## src/rtl/vic_config_regfile.sv

```systemverilog
// VIC configuration/status register file: per-channel priorities, control (enable/lock),
// and per-channel pending bits captured on IRQ rising edges with write-1-to-clear.
module vic_config_regfile #(
    parameter int NUM_CH     = 31,
    parameter int PRIO_WIDTH = 4,
    parameter int ADDR_WIDTH = 6
) (
    input  logic                         clk,
    input  logic                         rst,
    input  logic [ADDR_WIDTH-1:0]        i_VIC_regaddr,
    input  logic [PRIO_WIDTH-1:0]        i_VIC_data,
    input  logic                         i_VIC_we,
    input  logic                         i_VIC_re,
    output logic [PRIO_WIDTH-1:0]        o_VIC_data,
    output logic                         o_VIC_rvalid,
    output logic                         o_VIC_werr,
    input  logic [NUM_CH-1:0]            i_irq,
    output logic                         o_enable,
    output logic                         o_lock,
    output logic [NUM_CH*PRIO_WIDTH-1:0] o_prio,
    output logic [NUM_CH-1:0]            o_pending
);

    // One extra address bit so map boundaries compare without overflow.
    localparam int AW1 = ADDR_WIDTH + 1;
    localparam logic [AW1-1:0] CTRL_ADDR = AW1'(NUM_CH);
    localparam logic [AW1-1:0] PEND_BASE = AW1'(NUM_CH + 1);
    localparam logic [AW1-1:0] MAP_END   = AW1'(2 * NUM_CH + 1);

    logic [AW1-1:0]               addr;
    logic [NUM_CH*PRIO_WIDTH-1:0] prio_q;
    logic                         enable_q;
    logic                         lock_q;
    logic [NUM_CH-1:0]            pending_q;
    logic [NUM_CH-1:0]            irq_q;
    logic [NUM_CH-1:0]            prio_sel;
    logic [NUM_CH-1:0]            pend_sel;
    logic [NUM_CH-1:0]            prio_nz;
    logic [NUM_CH-1:0]            pend_set;
    logic [NUM_CH-1:0]            pend_clr;
    logic                         ctrl_sel;
    logic                         mapped;
    logic                         wr_reject;
    logic                         rd_fire;
    logic [PRIO_WIDTH-1:0]        rd_data;

    assign addr = {1'b0, i_VIC_regaddr};

    always_comb begin
        prio_sel = '0;
        pend_sel = '0;
        prio_nz  = '0;
        for (int i = 0; i < NUM_CH; i++) begin
            prio_sel[i] = (addr == AW1'(i));
            pend_sel[i] = (addr == PEND_BASE + AW1'(i));
            prio_nz[i]  = |prio_q[PRIO_WIDTH*i +: PRIO_WIDTH];
        end
        ctrl_sel = (addr == CTRL_ADDR);
        mapped   = (addr < MAP_END);
    end

    // Zero-priority channels never latch a pending request.
    assign pend_set  = i_irq & ~irq_q & prio_nz;
    assign pend_clr  = (i_VIC_we && i_VIC_data[0]) ? pend_sel : '0;
    assign wr_reject = i_VIC_we && (!mapped || (lock_q && ((|prio_sel) || ctrl_sel)));
    assign rd_fire   = i_VIC_re && !i_VIC_we;

    always_comb begin
        rd_data = '0;
        for (int i = 0; i < NUM_CH; i++) begin
            if (prio_sel[i]) rd_data = prio_q[PRIO_WIDTH*i +: PRIO_WIDTH];
            if (pend_sel[i]) rd_data[0] = pending_q[i];
        end
        if (ctrl_sel) rd_data[1:0] = {lock_q, enable_q};
    end

    always_ff @(posedge clk) begin
        if (rst) begin
            prio_q       <= '0;
            enable_q     <= 1'b0;
            lock_q       <= 1'b0;
            pending_q    <= '0;
            irq_q        <= '0;
            o_VIC_data   <= '0;
            o_VIC_rvalid <= 1'b0;
            o_VIC_werr   <= 1'b0;
        end else begin
            irq_q <= i_irq;
            // Set is OR'd after the clear so a coincident edge keeps the bit.
            pending_q <= (pending_q & ~pend_clr) | pend_set;
            if (i_VIC_we && !lock_q) begin
                for (int i = 0; i < NUM_CH; i++) begin
                    if (prio_sel[i]) prio_q[PRIO_WIDTH*i +: PRIO_WIDTH] <= i_VIC_data;
                end
                if (ctrl_sel) begin
                    enable_q <= i_VIC_data[0];
                    lock_q   <= i_VIC_data[1];
                end
            end
            o_VIC_werr   <= wr_reject;
            o_VIC_rvalid <= rd_fire;
            if (rd_fire) o_VIC_data <= rd_data;
        end
    end

    assign o_enable  = enable_q;
    assign o_lock    = lock_q;
    assign o_prio    = prio_q;
    assign o_pending = pending_q;

endmodule

```

## config.mk

```make
export PLATFORM = asap7
export DESIGN_NAME = vic_config_regfile
export DESIGN_NICKNAME = d
export VERILOG_FILES = /design/src/rtl/vic_config_regfile.sv
export SDC_FILE = /design/constraint.sdc
export NUM_CORES = 1
export LEC_CHECK = 0
export BUFFER_PORTS_ARGS = -buffer_cell BUFx2_ASAP7_75t_R
export CORE_UTILIZATION = 45
export CORNER = TC
export CTS_CLUSTER_DIAMETER = 50
export DETAILED_ROUTE_END_ITERATION = 16
export GPL_TIMING_DRIVEN = 0
export PLACE_DENSITY = 0.72
export SETUP_SLACK_MARGIN = 15.0
export SLEW_MARGIN = 20
export SYNTH_ARGS = -nofsm -noshare
export SYNTH_HDL_FRONTEND = slang
export SYNTH_SLANG_ARGS = --single-unit
export TNS_END_PERCENT = 100
```

## constraint.sdc

```tcl
# times in ps, capacitances in fF
create_clock -name clk -period 980 [get_ports clk]
set_input_delay 98 -clock clk [delete_from_list [all_inputs] [get_ports clk]]
set_output_delay 98 -clock clk [all_outputs]
set_load 5 [all_outputs]
```

==> results.md, run 1 <==
* Outcome: finished, final reports clean
* Worst hold start: i_irq[0]
* Fillers at between 1,500 and 2,000
* Worst skew pair latency at 89 ps
* Drt first pass iters at 4
* Worst hold margin at 30.33 ps
* Net count, final at 1,393
* Detail Route Antenna Nets at 0
* Combinational power share at 0.091
* Least-Margin Pin Slew at about 110 ps
* Area grow syn2layout at 17.84%
* Sink Count at between 150 and 200
* Synth warn at 1
* Post-layout min period at roughly 350 ps
* Net Sw Frac at 0.2730
* Die width at 19.54 um
* Worst-path fanout max at 10
* Register-to-Register Path Depth at 6
* Std-Cell Rows at 64
* Yosys top cell by area: DFFHQNx1
* Sequential fraction of the synthesis area at 0.4084
* Hold Path Depth at 2
* Root Driver: BUFx4
* R2R Path Start: o_prio[95]
* Area occupied by multi-input gates at around 67 um^2
* Leak at 0.1706 uW
* Setup_tns at 0 ps
* Setup CP Type: input port to register
* Int Pwr at 340.1 uW
* Setup bufs post-CTS at 0
* Final period utilization at 0.3615
* Worst vdd ir at 0.001113 V
* Detailed placement HPWL at 3399 um
* Detailed Route WL at about 4300 um
* Register area at 56.57 um^2
* CTS Buf Count at 17
* NetSw at ~130 uW
* Vias/cell at 7.974
* Syn_nets at 1,171
* Yosys top cell area share at 0.4084
* DRT iter0 DRCs at 393
* Post_cts resized at 0
* Unrepaired setup endpoints after global routing: no
* Vias in the first global route at 10,214
* Residual DRC at 0
* First-pass GRT wire length at slightly above 6000 um
* IO buf count at 203
* DP Area at 157.0 um^2
* Slew Limit Fails at 0
* CTS max path bufs at 2
* Full die area at 382.0 um^2
* Worst Hold End: irq_q[0]
* Max Cap Viol at 0
* Syn avg cell area at 0.1230 um^2
* Clock power share at 0.396
* Register-to-Register Setup Slack at 701 ps
* Total grt overflow at 0
* Initial Utilization at 0.4581
* H-tree depth at 4
* N_diodes at 0
* Crit. End Element: register
* Clock-pin slew on the worst setup and hold paths at 20 ps
* Crit path required time at 1047 ps
* GPL Wtd Cong at 0.6160
* Ports at 208
* Reg power frac at 0.513
* Pin count of the biggest net entering global routing at 19
* Die height at a little under 20 um
* DR WL/cell at 2.863 um
* Post-CTS Hold Fix Bufs at 0
* Pwr dens at around 2900 mW/mm^2
* Critical path launch point type: input port
* Worst min path class: input port to register
* Crit-path slowest cell: OR3x1
* Cell Chain, Critical Path: BUFx2, INVx1, OR3x1, OA33x2, OA211x2, AND4x1, AO221x1, AO222x2, AOI221x1
* Cell Area, Synth at approximately 140 um^2
* Max_slew headroom at 0.6702
* Worst stage delay on the critical path at 61 ps
* Cells after Synth at 1,126
* Share of post-route cells with drive strength above 1 at 0.4401
* Synth cell types at 34
* F_max at 2.823 GHz
* Reg2reg end: o_VIC_data[3]
* Worst Path Arrival at 422 ps
* Design Area, Final at 163.2 um^2
* Skew final at 6.736 ps
* Final core occ at 0.5399
* Final Hold Violating Endpoints at 0
* Synth area leaders: DFFHQNx1, OA211x2, NAND2x1, INVx1, BUFx2
* Via count at around 12,000
* FF+latch count, synth at just under 200
* Tot GR Track Use at 0.1313
* CTS tree: done
* Core Area at 302.3 um^2
* Final setup fails at 0
[layout by cell type (no fill, tap or decap), types with 8 or more instances in the layout]
cell	Yosys	routed
OR4x1	37	37
AO21x1	8	8
OR3x1	71	71
INVx1	178	178
OA33x2	9	9
OA22x2	10	10
AND4x1	19	19
AND3x1	13	13
DFFHQNx1	194	194
AO32x1	32	32
BUFx10	0	17
BUFx2	87	290
NAND2x1	177	177
AND2x2	68	68
OR2x2	14	14
OA21x2	13	13
OA211x2	149	149
[stage by stage]
step	cells	power (uW)	worst slack [ps]
floorplan	1126	278.2	594.6
global placement	1457	291.0	545.3
detailed placement	1457	291.2	545.7
CTS	1489	467.5	637.0
global route	1489	475.2	631.9
finish	1489	468.1	625.7
[final cells by class]
| type | count | area share |
|---|---|---|
| buffer | 93 | 0.04297 |
| clock buffer | 19 | 0.02260 |
| clock inverter | 13 | 0.01527 |
| inverter | 179 | 0.04806 |
| multi-input combinational | 660 | 0.4110 |
| sequential | 194 | 0.3466 |
| tap | 128 | 0.02287 |
| timing repair buffer | 203 | 0.09067 |
[power groups by stage]
stage | Combinational [uW] | Sequential, uW | Clock, uW
6_report | 42.7 | 240 | 185
5_1_grt | 44.0 | 240 | 191
4_1_cts | 42.2 | 241 | 185
3_5_place_dp | 42.1 | 249 | 0
3_3_place_gp | 41.9 | 249 | 0
2_1_floorplan | 29.5 | 249 | 0
[state kept, by name (all words and copies together) (netlist names)]
| signal | cells |
|---|---|
| irq_q | 31 |
| o_VIC_data | 4 |
| o_VIC_rvalid | 1 |
| o_VIC_werr | 1 |
| o_enable | 1 |
| o_lock | 1 |
| o_pending | 31 |
| o_prio | 124 |
[synth_stat cells]
master / count
OR2x2: 14
AO221x1: 2
BUFx3: 3
AOI221x1: 2
AO32x1: 32
AOI21x1: 2
OR2x6: 1
BUFx4f: 1
BUFx6f: 2
BUFx2: 87
AND4x1: 19
OA22x2: 10
OA211x2: 149
OR5x1: 5
INVx2: 1
NAND2x1: 177
OR4x1: 37
AOI22x1: 2
OR3x1: 71
AO21x1: 8
NOR3x1: 1
DFFHQNx1: 194
OA21x2: 13
INVx1: 178
OA33x2: 9
AND2x2: 68
AO222x2: 2
AO22x1: 5
AND5x1: 1
OA222x2: 4
OAI22x1: 4
NOR2x1: 5
OAI21x1: 4
AND3x1: 13
[worst max-delay path, delay by kind of cell]
family          cells  cell delay, ps
buf+inv             2              53
simple gates        2              85
compound gates      5             182
[how the worst max path moves through the flow]
stage,startpoint,end,slack [ps],cells past startpoint
global placement,i_VIC_regaddr[2],o_VIC_data[3],545,9
global route,i_VIC_regaddr[2],o_VIC_data[3],632,9
CTS,i_VIC_regaddr[2],o_VIC_data[3],637,9
floorplan,i_VIC_regaddr[4],o_VIC_data[3],595,9
finish,i_VIC_regaddr[2],o_VIC_data[3],626,9
detailed placement,i_VIC_regaddr[2],o_VIC_data[3],546,9
[logic make-up (layout without fill, tap and decap cells)]
logic type             after synthesis  in the layout  share of synthesized area
AO/OA/AOI/OAI                      248            248                     0.2158
buffers and inverters              272            507                     0.1073
flip-flops                         194            194                     0.4084
AND/OR/NAND/NOR                    412            412                     0.2685
[routing by layer]
layer	GRT usage	vias to the layer above	part of all wire	routed length, um
M2	0.2982	6342	0.35	1483
M7	0	-	0	0
M6	0	0	0.00070	3
M3	0.2524	1045	0.46	1966
M4	0.05068	171	0.15	640
M5	0.04145	4	0.040	169
M1	-	4311	-	-
Power figures use the tool's default switching activity.
==> run 2: changes to the inputs <==
Settings changed: ABC_AREA set to 1.
Clock period 980 ps to 329 ps, I/O delays scaled along.
==> run 2 against run 1 <==
Compared with the run above:
- worst hold slack got worse by 28 ps
- count of clock-buffer cells in the layout grew 1
- non-clock buffer count increased by 63
- flip-flop and latch count unchanged
- wire length increased by 1.4%
- die area grew 5.5%
- clock skew rose by 0.76 ps
- combinational power increased to 3.7 times the previous value
- sequential power grew to 3.0 times the previous value
- largest cell class unchanged
==> results.md, run 2 <==
* Outcome: finished, final reports clean
* F_max at 3.348 GHz
* CTS tree: done
* H-tree depth at 4
* Fillers at between 1,500 and 2,000
* Commonest non-fill, non-tap cell in the layout: BUFx2
* CTS Buf Count at 17
* FF+latch count, synth at about 190
* GPL Wtd Cong at 0.5862
* Worst skew pair latency at 91 ps
* Vias in the first global route at 11,203
* Pwr dens at 8087 mW/mm^2
* Synth area leaders: DFFHQNx1, NAND2x1, OA211x2, INVx1, NOR2x1
* Slew Limit Fails at 0
* Most frequent cells in the layout: BUFx2, INVx1, NAND2x1, DFFHQNx1, OA211x2
* Ys flop type: DFFHQNx1
* Critical path launch point type: register
* Detail Route Antenna Nets at 0
* CTS max path bufs at 2
* Std-Cell Rows at 66
* Share of post-route cells with drive strength above 1 at 0.3699
* Pin count of the biggest net entering global routing at 19
* Cell Chain, Critical Path: AND2x2, BUFx2, BUFx2, NAND2x1, NAND2x1, OA211x2
* Crit. End Element: register
* Max_slew headroom at 0.7375
* Initial Utilization at 0.4577
* Unrepaired setup endpoints after global routing: no
* Total grt overflow at 0
* Crit-path slowest cell: NAND2x1
* Largest family of logic cells by synthesized area: simple AND/OR/NAND/NOR gates
* Synth warn at 1
* Full die area at just over 400 um^2
* Net count, final at 1,609
* Buf/Inv on CP at 2
* Most common cell in the netlist: INVx1
* Final period utilization at 0.9080
* Cell Area, Synth at 147.1 um^2
* Setup_tns at 0 ps
* Compound-Gate Fraction of Synth Area at 0.2065
* Yosys top cell by area: DFFHQNx1
* Detailed Route WL at roughly 4300 um
* Final core occ at 0.5599
* Core Area at around 320 um^2
* Drt first pass iters at 4
* Setup CP Type: register to register
* Crit path required time at 409 ps
* Clock-pin slew on the worst setup and hold paths at about 20 ps
* Worst stage delay on the critical path at 57 ps
* IO buf count at around 210
* Yosys top cell area share at 0.3846
* DR WL/cell at 2.530 um
* Post_cts resized at 0
* Syn avg cell area at roughly 0.12 um^2
* N_diodes at 0
* Area grow syn2layout at 22.34%
* Sequential fraction of the synthesis area at 0.3846
* Die width at 20.08 um
* Worst min path class: input port to register
* Cells after DPL at ~1,600
* Die height at ~20 um
* Asr flop ratio synth at 0
* DP Area at 165.9 um^2
* Sink Count at 194
* Post-synthesis simple-gate area fraction at 0.3014
* Final setup fails at 0
* Vias/cell at 7.426
* Syn_nets at 1,286
* Tot GR Track Use at 0.1275
* Synth top cells by count: INVx1, NAND2x1, DFFHQNx1, OA211x2, NOR2x1
* Post-layout min period at 298.7 ps
* Max Cap Viol at 0
* Synth cell types at 31
* Least-Margin Pin Slew at around 84 ps
* Via count at 12,683
* Xor-xnor portion of the synthesized cell area at 0
* Design Area, Final at 180.0 um^2
* First-pass GRT wire length at ~6300 um
* Worst-path fanout max at 10
* Root Driver: BUFx4
* Final Hold Violating Endpoints at 0
* Non-Filler Instances at 1,708
* Worst vdd ir at 0.003559 V
* Top delay family on crit path: simple AND/OR/NAND/NOR gates
* Ports at 208
* Worst Path Arrival at 379 ps
* Max FFs per register at around 120
* Residual DRC at 0
* Detailed placement HPWL at 3302 um
* Skew final at 7.493 ps
* Leak at 0.1786 uW
* DRT iter0 DRCs at 335
* Adder-cell area share of the yosys netlist at 0
* Cells after Synth at 1,241
==> run 2: changes by cell type after synthesis, sizes merged, moves of 24 or more <==
cell / change
AND2: -46
AND3: +24
AO21: +36
AO32: -27
AOI21: +41
BUF: -38
INV: +80
NAND2: +37
NOR2: +89
OR3: -26
OR4: -37
==> run 2: worst min-delay path, stage by stage <==
cell,delay (ps)
BUFx2,15
BUFx2,17
BUFx2,17
INVx1,13
NOR2x1,11
==> run 2: worst paths after layout <==
check / start / end / slack (ps) / cells after the start
worst max-delay path: o_lock / o_prio[18] / 30 / 6
worst min-delay path: i_irq[18] / irq_q[18] / 3 / 5
worst max register to register: o_lock / o_prio[18] / 30 / 6
worst min register to register: irq_q[16] / o_pending[16] / 64 / 3
==> run 2: stage by stage <==
stage / total power [uW] / setup WS, ps / hold slack, ps
2_1_floorplan: 836.6 / 56.74 / 35.46
3_3_place_gp: 875.0 / -6.292 / 56.73
3_5_place_dp: 875.8 / -7.728 / 56.89
4_1_cts: 1452 / 37.16 / 0.2282
5_1_grt: 1476 / 28.34 / 0.02909
6_report: 1455 / 30.27 / 2.542
==> run 2: logic make-up after synthesis <==
kind of cell / after synthesis
AOI/OAI and AO/OA: 264
DFF: 194
and+or+nand+nor: 469
buffers and inverters: 314
==> run 2: cell type report <==
| class | instances | area [um^2] | share of cell area |
|---|---|---|---|
| buffer | 55 | 4.301 | 0.02390 |
| clock buffer | 20 | 4.126 | 0.02293 |
| clock inverter | 11 | 2.726 | 0.01515 |
| multi-input combinational | 733 | 74.71 | 0.4151 |
| inverter | 259 | 11.52 | 0.06400 |
| timing repair buffer | 304 | 22.16 | 0.1231 |
| sequential | 194 | 56.57 | 0.3143 |
| tap | 132 | 3.849 | 0.02139 |
==> run 2: repair_timing <==
item                                   4_1_cts  5_1_grt
hold buffers                                99        0
setup endpoints to repair                    0        0
setup buffers                                0        0
endpoints found under the hold margin       68        0
==> run 2: power by group <==
group | internal [uW] | switching, uW
Sequential | 708 | 6.18
Combinational | 56.2 | 99.2
Clock | 285 | 300
==> run 2: routing by layer <==
| metal | vias up | GRT usage | wire, um |
|---|---|---|---|
| M7 | - | 0 | 0 |
| M6 | 0 | 0 | 0 |
| M5 | 2 | 0.02739 | 115 |
| M4 | 139 | 0.03617 | 554 |
| M3 | 996 | 0.2542 | 2056 |
| M2 | 6870 | 0.3024 | 1595 |
| M1 | 4676 | - | - |
==> run 3: changes to the inputs <==
Settings changed: CELL_PAD_IN_SITES_DETAIL_PLACEMENT set to 0, CELL_PAD_IN_SITES_GLOBAL_PLACEMENT set to 1, CORE_UTILIZATION 45 to 44, PLACE_DENSITY 0.72 to 0.86.
==> run 3 against run 2 <==
Compared with the run above:
- register-to-register slack improved by 2 ps
- clock skew decreased by 0.38 ps
- utilization down 1.8 points
- critical path type unchanged
- largest cell class unchanged
- largest power group unchanged
==> results.md, run 3 (synthesized netlist as in run 2, its figures left out) <==
* Outcome: finished, final reports clean
* GR Layer Usage M3 at 0.2573
* Pin count of the biggest net entering global routing at 19
* Die height at 20.28 um
* Slew Limit Fails at 0
* Drt first pass iters at 4
* Root Driver: BUFx4
* CTS Buf Count at 17
* Unrepaired setup endpoints after global routing: no
* Routing usage on M4 at 0.03599
* Max_slew headroom at 0.7375
* Vias in the first global route at 11,165
* GRT busiest layer: M2
* CTS max path bufs at 2
* H-tree depth at 4
* Final core occ at 0.5419
* Core Area at 330.2 um^2
* Pre-CTS setup slack at -10.34 ps
* F_max at 3.371 GHz
* Worst setup margin at 32.38 ps
* Worst stage delay on the critical path at between 50 and 60 ps
* DP Area at 166.0 um^2
* Max FFs per register at approximately 120
* Skew final at between 7 and 8 ps
* Via count at 12,498
* Worst-path fanout max at 10
* DRT iter0 DRCs at 301
* DR WL/cell at 2.542 um
* Max Cap Viol at 0
* Final setup fails at 0
* Std-Cell Rows at 67
* Worst vdd ir at 0.003199 V
* Net count, final at roughly 1,600
* Ports at 208
* Least-Margin Pin Slew at 83.99 ps
* Area occupied by multi-input gates at 74.71 um^2
* Final period utilization at 0.9016
* Detailed placement HPWL at 3365 um
* Fillers at 1,886
* Final Hold Violating Endpoints at 0
* Full die area at 411.4 um^2
* Setup_tns at 0 ps
* Commonest non-fill, non-tap cell in the layout: BUFx2
* Residual DRC at 0
* First-pass GRT wire length at 6282 um
* GPL Wtd Cong at 0.5922
* Detailed Route WL at approximately 4400 um
* Worst skew pair latency at 90 ps
* CTS tree: done
* Crit. End Element: register
* Setup bufs post-CTS at 0
* IO buf count at 205
* Buf/Inv on CP at 2
* Share of post-route cells with drive strength above 1 at 0.3711
* Pwr dens at 7977 mW/mm^2
* Worst Path Arrival at 377 ps
* Area grow syn2layout at 21.64%
* Crit-path slowest cell: NAND2x1
* M2 Use GR at 0.2914
* Worst min path class: input port to register
* Top delay family on crit path: simple AND/OR/NAND/NOR gates
* Crit path required time at 409 ps
* Post-layout min period at 296.6 ps
* Detail Route Antenna Nets at 0
* Critical path launch point type: register
* Total grt overflow at 0
* Tot GR Track Use at 0.1264
* Most frequent cells in the layout: BUFx2, INVx1, NAND2x1, DFFHQNx1, OA211x2
* Register area at 56.57 um^2
* Sink Count at a little under 200
* Vias/cell at 7.296
* Cell Chain, Critical Path: AND2x2, BUFx2, BUFx2, NAND2x1, NAND2x1, OA211x2
* Setup CP Type: register to register
* Initial Utilization at 0.4455
* N_diodes at 0
* Clock-pin slew on the worst setup and hold paths at 19 ps
* Design Area, Final at 178.9 um^2
* Die width at 20.28 um
* Leak at 0.1783 uW
[run 3: cell count changes in the layout (fill, tap and decap cells not counted), sizes merged]
cell | previous run | this run
INV | 263 | 269
CKINVDC | 7 | 2
BUF | 379 | 381
[run 3: layout make-up]
type | count | area share
flip-flops and latches | 194 | 0.3162
clock inverters | 12 | 0.01035
clock buffers | 19 | 0.02062
repair buffers | 307 | 0.1251
multi-input cells | 733 | 0.4175
inverters | 259 | 0.06437
well taps | 134 | 0.02184
plain buffers | 55 | 0.02404
[run 3: power breakdown]
part | internal, uW | total [uW] | switching [uW]
registers | 708 | 714 | 6.19
clock network | 258 | 557 | 299
logic | 56.7 | 156 | 99.6
total | 1020 | 1430 | 405
[run 3: worst paths after layout]
kind	start	slack [ps]	end	cells past startpoint
setup / recovery	o_lock	32	o_prio[111]	6
hold / removal	i_irq[15]	4	irq_q[15]	5
setup reg to reg	o_lock	32	o_prio[111]	6
hold reg to reg	irq_q[3]	65	o_pending[3]	3
[run 3: worst register-to-register path, stage delays in order (launching register included)]
cell and delay, ps:
DFFHQNx1 55, AND2x2 28, BUFx2 34, BUFx2 52
NAND2x1 67, NAND2x1 15, OA211x2 37
[run 3: repair_timing]
| item | CTS | global route |
|---|---|---|
| endpoints found under the hold margin | 68 | 3 |
| setup endpoints to repair | 0 | 0 |
| resized for setup | 0 | 0 |
| hold buffers | 98 | 4 |
[run 3: metrics by stage]
step                std cells  power (uW)  hold WS (ps)
floorplan                1241       836.6         35.46
global placement         1580       875.5         56.83
detailed placement       1580       876.5         57.07
CTS                      1709        1424        0.3814
global route             1713        1451        0.6094
finish                   1713        1427         4.006
[run 3: layer usage]
metal | vias up | routed length [um]
M1 | 4682 | -
M2 | 6734 | 1575
M3 | 940 | 2091
M4 | 142 | 556
M5 | 0 | 130
M6 | 0 | 0
M7 | - | 0
